$ cat config.mk
export PLATFORM = asap7
export DESIGN_NAME = trace_tx
export DESIGN_NICKNAME = d
export VERILOG_FILES = /design/src/rtl/trace_tx.sv
export SDC_FILE = /design/constraint.sdc
export NUM_CORES = 1
export LEC_CHECK = 0
export BUFFER_PORTS_ARGS = -buffer_cell BUFx2_ASAP7_75t_R
export CAP_MARGIN = 10
export CORE_UTILIZATION = 60
export CORNER = TC
export CTS_CLUSTER_DIAMETER = 50
export CTS_CLUSTER_SIZE = 10
export DETAILED_ROUTE_END_ITERATION = 10
export GPL_ROUTABILITY_DRIVEN = 0
export HOLD_SLACK_MARGIN = 12.0
export PLACE_DENSITY = 0.79
export RECOVER_POWER = 25
export SETUP_SLACK_MARGIN = 2.0
export SYNTH_ARGS = -nofsm -noshare
export SYNTH_HDL_FRONTEND = slang
export SYNTH_SLANG_ARGS = --single-unit
$ cat constraint.sdc
# times in ps, capacitances in fF
create_clock -name clk -period 670 [get_ports clk]
set_input_delay 33.5 -clock clk [delete_from_list [all_inputs] [get_ports clk]]
set_output_delay 33.5 -clock clk [all_outputs]
set_load 3 [all_outputs]
$ cat src/rtl/trace_tx.sv
// Debug trace transmitter: captures {readDataMem, ALUa, ALUb} into a FIFO and
// streams each sample as a 13-byte frame (SYNC + 12 data bytes) on valid/ready.
module trace_tx #(
  parameter int          DEPTH = 8,
  parameter logic [7:0]  SYNC  = 8'hA5
) (
  input  logic                     clk,
  input  logic                     rst,
  input  logic                     cap_en,
  input  logic [31:0]              readDataMem,
  input  logic [31:0]              ALUa,
  input  logic [31:0]              ALUb,
  output logic [7:0]               tx_data,
  output logic                     tx_valid,
  input  logic                     tx_ready,
  output logic                     overflow,
  output logic [$clog2(DEPTH):0]   fifo_count
);

  localparam int         AW       = $clog2(DEPTH);
  localparam int         CW       = AW + 1;
  localparam logic [3:0] LAST_IDX = 4'd12;

  typedef enum logic {IDLE, SEND} state_e;

  logic [95:0]   mem_q [DEPTH];
  logic [AW-1:0] wr_ptr_q, rd_ptr_q;
  logic [CW-1:0] count_q, count_d;
  logic          overflow_q;

  state_e        state_q, state_d;
  logic [3:0]    idx_q, idx_d;
  logic [7:0]    tx_data_q, tx_data_d;
  logic          tx_valid_q, tx_valid_d;

  logic          full, xfer, pop, push;
  logic [95:0]   head;

  // Byte k (1..12) of a sample, MSB-first across the 96-bit word.
  function automatic logic [7:0] frame_byte(input logic [95:0] s, input logic [3:0] k);
    int sh;
    sh = 8 * (12 - int'(k));
    return 8'(s >> sh);
  endfunction

  assign full = (count_q == CW'(DEPTH));
  assign xfer = tx_valid_q & tx_ready;
  assign pop  = (state_q == SEND) & xfer & (idx_q == LAST_IDX);
  // A full FIFO still accepts a sample on the edge its head is popped.
  assign push = cap_en & (~full | pop);
  assign head = mem_q[rd_ptr_q];

  assign count_d = count_q + CW'(push) - CW'(pop);

  // NOTE: sample storage has no reset; occupancy is tracked by the pointers
  // and count, so clearing the array would only cost reset fan-out.
  always_ff @(posedge clk) begin
    if (push) mem_q[wr_ptr_q] <= {readDataMem, ALUa, ALUb};
  end

  // NOTE: all state uses non-blocking assignments so every register samples
  // pre-edge values, independent of process ordering.
  always_ff @(posedge clk or negedge rst) begin
    if (!rst) begin
      wr_ptr_q   <= '0;
      rd_ptr_q   <= '0;
      count_q    <= '0;
      overflow_q <= 1'b0;
      state_q    <= IDLE;
      idx_q      <= '0;
      tx_data_q  <= 8'h00;
      tx_valid_q <= 1'b0;
    end else begin
      if (push) wr_ptr_q <= wr_ptr_q + AW'(1);
      if (pop)  rd_ptr_q <= rd_ptr_q + AW'(1);
      count_q    <= count_d;
      if (cap_en && full && !pop) overflow_q <= 1'b1;
      state_q    <= state_d;
      idx_q      <= idx_d;
      tx_data_q  <= tx_data_d;
      tx_valid_q <= tx_valid_d;
    end
  end

  // NOTE: every output of this block is defaulted first so no path leaves a
  // signal unassigned, which would otherwise infer a latch.
  always_comb begin
    state_d    = state_q;
    idx_d      = idx_q;
    tx_data_d  = tx_data_q;
    tx_valid_d = tx_valid_q;
    case (state_q)
      IDLE: begin
        tx_valid_d = 1'b0;
        if (count_q != '0) begin
          state_d    = SEND;
          idx_d      = '0;
          tx_data_d  = SYNC;
          tx_valid_d = 1'b1;
        end
      end
      SEND: begin
        if (xfer) begin
          if (idx_q == LAST_IDX) begin
            idx_d = '0;
            if (count_d != '0) begin
              tx_data_d = SYNC;
            end else begin
              state_d    = IDLE;
              tx_valid_d = 1'b0;
            end
          end else begin
            idx_d     = idx_q + 4'd1;
            tx_data_d = frame_byte(head, idx_q + 4'd1);
          end
        end
      end
    endcase
  end

  assign tx_data    = tx_data_q;
  assign tx_valid   = tx_valid_q;
  assign overflow   = overflow_q;
  assign fifo_count = count_q;

endmodule

### After elaboration in Yosys (flattened, before gate mapping)

Memory sizes are Yosys's and may differ from the RTL's.
Cells that the tools add are included.
Widths: inputs -> output; s select.

| storage, ports and cells | value |
|---|---|
| memories | 1 |
| memory bits (writable) | 768 |
| input bits | 100 |
| output and inout bits | 14 |
| bits in registers | 25 |
| logic and storage cells | 58 |

Memories:

| name | words | bits a word | rd ports | clocked after memory_dff | wr ports | line | source |
|---|---|---|---|---|---|---|---|
| mem_q | 8 | 96 | 1 | 0 | 1 | 26 | `logic [95:0] mem_q [DEPTH];` |

| cells by class | value |
|---|---|
| reductions and logical operators | 8 |
| add/subtract/negate cells | 6 |
| shift-type cells | 1 |
| eq/ne operators | 7 |
| bitwise logic cells | 7 |
| mux-type cells | 20 |

Operator list:

| cell | count |
|---|---|
| $shr 96x32->8 | 1 |
| $mux 8 | 4 |
| $pmux 8 s2 | 1 |
| $mux 4 | 3 |
| $mux 1 | 9 |
| $eq 4x4->1 const B | 2 |
| $pmux 4 s2 | 1 |
| $reduce_bool 4->1 | 2 |
| $add 3x1->3 const B | 2 |
| $reduce_and 3->1 | 2 |
| $sub 4x4->5 const A | 1 |
| $add 4x1->4 | 1 |
| $add 4x1->4 const B | 1 |
| $and 1x1->1 | 4 |
| $ne 2x1->1 const B | 2 |
| $ne 2x2->1 const B | 2 |
| $pmux 1 s2 | 2 |
| $sub 4x1->4 | 1 |
| $ne 3x2->1 const B | 1 |
| $logic_and 1x1->1 | 2 |
| $not 1->1 | 2 |
| $reduce_and 2->1 | 1 |
| $logic_not 1->1 | 1 |
| $or 1x1->1 | 1 |

### Depth between registers and ports, before layout

| logic depth | value |
|---|---|
| depth in word-level cells | 12 |
| gate-level depth with buffers | 12 |

### Worst setup path before layout

Ideal clock, no wire load.

| timing path | value |
|---|---|
| path kind | register to register |
| start point | register idx_q[2] |
| end point | register tx_data_q[1] (netlist: tx_data[1]) |
| period minus slack after synthesis | 442.4 ps |
| setup slack | 227.6 ps |
| arrival | 433.7 ps |
| cell stages (with the launch flop) | 12 |
| path buffers | 1 |
| setup time | 8.7 ps |
| path through | DFFASRHQNx1 -> BUFx6f -> OR2x2 -> OR5x1 -> XNOR2x2 -> OR2x2 -> FAx1 -> XNOR2x2 -> OR5x1 -> OAI21x1 -> NOR2x1 -> AO22x2 |

| between the ends | value |
|---|---|
| cells in the longest elaborated chain, start to end | 9 |

RTL lines:

| item | line | source |
|---|---|---|
| from (decl) | 32 | `logic [3:0] idx_q, idx_d;` |
| from (signal assigned) | 79 | `idx_q <= idx_d;` |
| $eq 4x4->1 * | 48 | `assign pop = (state_q == SEND) & xfer & (idx_q == LAST_IDX);` |
| $and 1x1->1 * | 48 |  |
| $or 1x1->1 | 50 | `assign push = cap_en & (~full \| pop);` |
| $and 1x1->1 | 50 |  |
| $add 4x1->4 | 53 | `assign count_d = count_q + CW'(push) - CW'(pop);` |
| $sub 4x1->4 * | 53 |  |
| via count_d[2] | 28 | `logic [CW-1:0] count_q, count_d;` |
| $reduce_bool 4->1 * | 106 | `if (count_d != '0) begin` |
| $ne 3x2->1 (no line) * | - |  |
| $reduce_and 3->1 (no line) * | - |  |
| to (signal assigned) | 80 | `tx_data_q <= tx_data_d;` |
| to (decl) | 33 | `logic [7:0] tx_data_q, tx_data_d;` |

The timed path passes the listed nets; every way through them passes the cells marked *. The select of a mux whose other input is x is not followed.
A chain may end at the register's enable or synchronous reset.

### Final worst setup path

| timing path | value |
|---|---|
| start point | register state_q |
| end point | memory mem_q[6][64] |

| between the ends | value |
|---|---|
| cells in the longest elaborated chain, start to end | 6 |

RTL lines:

| item | line | source |
|---|---|---|
| from (decl) | 31 | `state_e state_q, state_d;` |
| from (signal assigned) | 78 | `state_q <= state_d;` |
| $and 1x1->1 (2 in a row) | 48 |  |
| $or 1x1->1 | 50 |  |
| $and 1x1->1 | 50 |  |
| $mux 1 | 58 | `if (push) mem_q[wr_ptr_q] <= {readDataMem, ALUa, ALUb};` |
| $mux 1 (not written as such) | 58 |  |
| to (decl) | 26 |  |

Every way passes these cells.

==> metrics.csv <==
stage;metric;value;unit
sta;setup_tns;0;ps
logic_synthesis;Mapped Cells;4083;
placement;port bufs;113;
logic_synthesis;sequential-to-total area share from yosys stat;44.8;%
global_routing;grt ovf;0;
route;M2 Routed Length;4.22;mm
logic_synthesis;Synth area leader;DFFHQNx1;
finish;commonest cells after routing, fill and taps aside;941 x AO21x1, 781 x NOR2x1, 768 x DFFHQNx1, 602 x BUFx2, 250 x INVx1;
route;DRT iter0 DRCs;951;
route;routed vias/inst;7.70;
clock_tree;CTS tree;done;
logic_synthesis;Cell Area, Synth;521;um^2
finish;Layout Cells excl Fill;4798;
clock_tree;post_cts resized;0;
sta;unrepaired setup endpoints after global routing;no;
global_routing;vias in the first global route;33100;
route;M4 WL;1.46;mm
finish;area delta synth->final;12.5;%
sta;final worst-path cycle share;84.7;%
logic_synthesis;count of different cell masters after synthesis;34;
setup_path;CP Capture Type;flop;
setup_path;worst-path fanout max;50;
sta;final hold vios;0;
clock_tree;CTS Buffer Depth;3;
global_routing;largest net degree at the start of global routing;209;
floorplan;io pins;114;
clock_tree;root buffer cell;BUFx8;
sta;headroom to the max-slew limit;-2.15;%
clock_tree;CTS clk-pin slew, worst paths;12;ps
clock_tree;CTS Buf Count;89;
global_routing;first-pass GRT wire length;17.4;mm
sta;Final Skew;12.0;ps
logic_synthesis;Yosys top cell area share;43.0;%
power_and_ir_drop;VDD IR max;0.00905;V
placement;placed cell count;4219;
logic_synthesis;yosys warns;1;
route;ANT nets after route;0;
floorplan;starting density of the core;60.8;%
global_routing;total track usage;13.4;%
clock_tree;Worst-Skew Late Latency;106;ps
status;outcome;finished with violations;
floorplan;core area;857;um^2
finish;ANT cells;0;
finish;share of cells above drive strength 1;27.2;%
logic_synthesis;synth top area cells;DFFHQNx1 43%, AO21x1 16%, NOR2x1 13%;
setup_path;CP Data Required Time;766;ps
setup_path;type of the worst setup path;flop to flop;
route;average wire per standard cell;2.36;um
setup_path;crit path DAT;664;ps
finish;most common cell after layout, fill and taps aside;AO21x1;
sta;Peak Freq;1.76;GHz
logic_synthesis;Post-Syn Area per Cell;0.127;um^2
route;M3 routed WL;5.39;mm
logic_synthesis;Yosys reg bits;793;
setup_path;Worst setup SP type;flop;
route;Detailed Routing Iterations Pass 1;5;
route;Post-Route WL;11.3;mm
sta;final setup vio count;0;
finish;Fillers;4363;
clock_tree;H-tree Lvls;3;
status;failing checks;slew limit;
finish;NumNets Final;4616;
job;max_cap viols;0;
power_and_ir_drop;PwrDens;14700;mW/mm^2
floorplan;DIE HEIGHT;31.5;um
power_and_ir_drop;Lkg Pwr;469;nW
placement;DP Wirelength;6.26;mm
hold_path;worst hold path type;input pin to flop;
floorplan;Die ar.;989;um^2
floorplan;Chip Width;31.5;um
sta;fin. max-slew vios;56;
sta;Tightest Pin Transition;327;ps
route;DR DRC count;0;
sta;Tmin final;567;ps
floorplan;Rows;108;
route;via count;37000;
clock_tree;clock sink count;793;
cell families after synthesis:
logic type / count (synthesis) / synth area share (%)
other: 1 / 0.00840
AOI/OAI and AO/OA: 1349 / 25.3
DFF: 793 / 44.8
and+or+nand+nor: 1355 / 22.8
adders and majority gates: 1 / 0.0392
xor gates and xnor gates: 9 / 0.277
buffers and inverters: 575 / 6.67
worst max-delay path: stages (launching register included):
cell         delay, ps
DFFASRHQNx1         88
OR5x1               91
AO21x1              52
NOR2x1              25
AND3x1              59
BUFx2              112
NOR2x1              36
AO21x1              29
BUFx2               20
Yosys cell counts:
library cell	n
AO21x1	941
NOR2x1	781
DFFHQNx1	768
BUFx2	317
INVx1	253
NAND2x1	237
OA211x2	236
AND2x2	172
OR3x1	132
AO22x1	42
OA21x2	32
OAI21x1	30
AO33x2	25
DFFASRHQNx1	25
AO221x1	17
AND3x1	15
AOI22x1	12
OR2x2	8
XNOR2x2	8
AO32x1	5
OR4x1	4
OR5x1	4
AO22x2	3
AOI21x1	3
BUFx3	3
BUFx6f	2
AND5x1	1
AOI211x1	1
AOI221x1	1
FAx1	1
NAND3x1	1
OA22x2	1
TIEHIx1	1
XOR2x2	1
layer usage:
metal	global-route usage [%]	part of all wire [%]	vias up
M1	-	-	14500
M2	33.1	37	19900
M3	26.9	48	2409
M4	2.96	13	248
M5	2.49	2.2	0
M6	0	0	0
M7	0	0	-
timing repair:
item | 4_1_cts | 5_1_grt
hold endpoints to repair | 807 | 0
setup buffers | 0 | 0
hold buffers | 475 | 0
registers in the layout (all words and copies together) (netlist names):
signal      flops
mem_q         768
tx_data         8
fifo_count      4
idx_q           4
rd_ptr_q        3
wr_ptr_q        3
overflow        1
state_q         1
tx_valid        1
through the flow:
step	cell area (um^2)	power [mW]	hold slack [ps]	util, %	setup slack (ps)
3_5_place_dp	521	6.96	55.8	60.8	173
2_1_floorplan	522	6.56	12.3	-	228
3_3_place_gp	521	6.92	55.6	60.8	173
4_1_cts	585	8.56	12.0	68.3	158
5_1_grt	586	8.86	13.8	68.4	96.1
6_report	586	8.61	19.6	68.4	103
path summary, 6_finish.rpt:
path | cells after the start | slack, ps | startpoint | to
min reg2reg | 1 | 59 | tx_data[7] | tx_data[7]
max in group asynchronous | 6 | 603 | rst | rd_ptr_q[1]
min in group asynchronous | 6 | 29 | rst | wr_ptr_q[1]
min | 5 | 20 | ALUb[12] | mem_q[4][12]
max reg2reg | 8 | 103 | state_q | mem_q[6][64]
max | 8 | 103 | state_q | mem_q[6][64]
layout make-up:
| cell class | instances | area [um^2] | area share, % |
|---|---|---|---|
| clock buffer | 97 | 28.3 | 4.83 |
| clock inverter | 6 | 1.60 | 0.274 |
| inverter | 253 | 11.2 | 1.90 |
| multi-input combinational | 2714 | 252 | 43.1 |
| sequential | 793 | 233 | 39.9 |
| tap | 271 | 7.90 | 1.35 |
| tie | 25 | 1.09 | 0.187 |
| timing repair buffer | 639 | 49.8 | 8.50 |
where the power goes:
| group | leakage [nW] | internal (mW) | switching (mW) |
|---|---|---|---|
| Sequential | 181 | 2.78 | 0.543 |
| Combinational | 242 | 2.07 | 1.75 |
| Clock | 46.1 | 0.896 | 0.568 |
| Total | 469 | 5.75 | 2.86 |
Note: power is estimated with default switching activity, not from simulation.
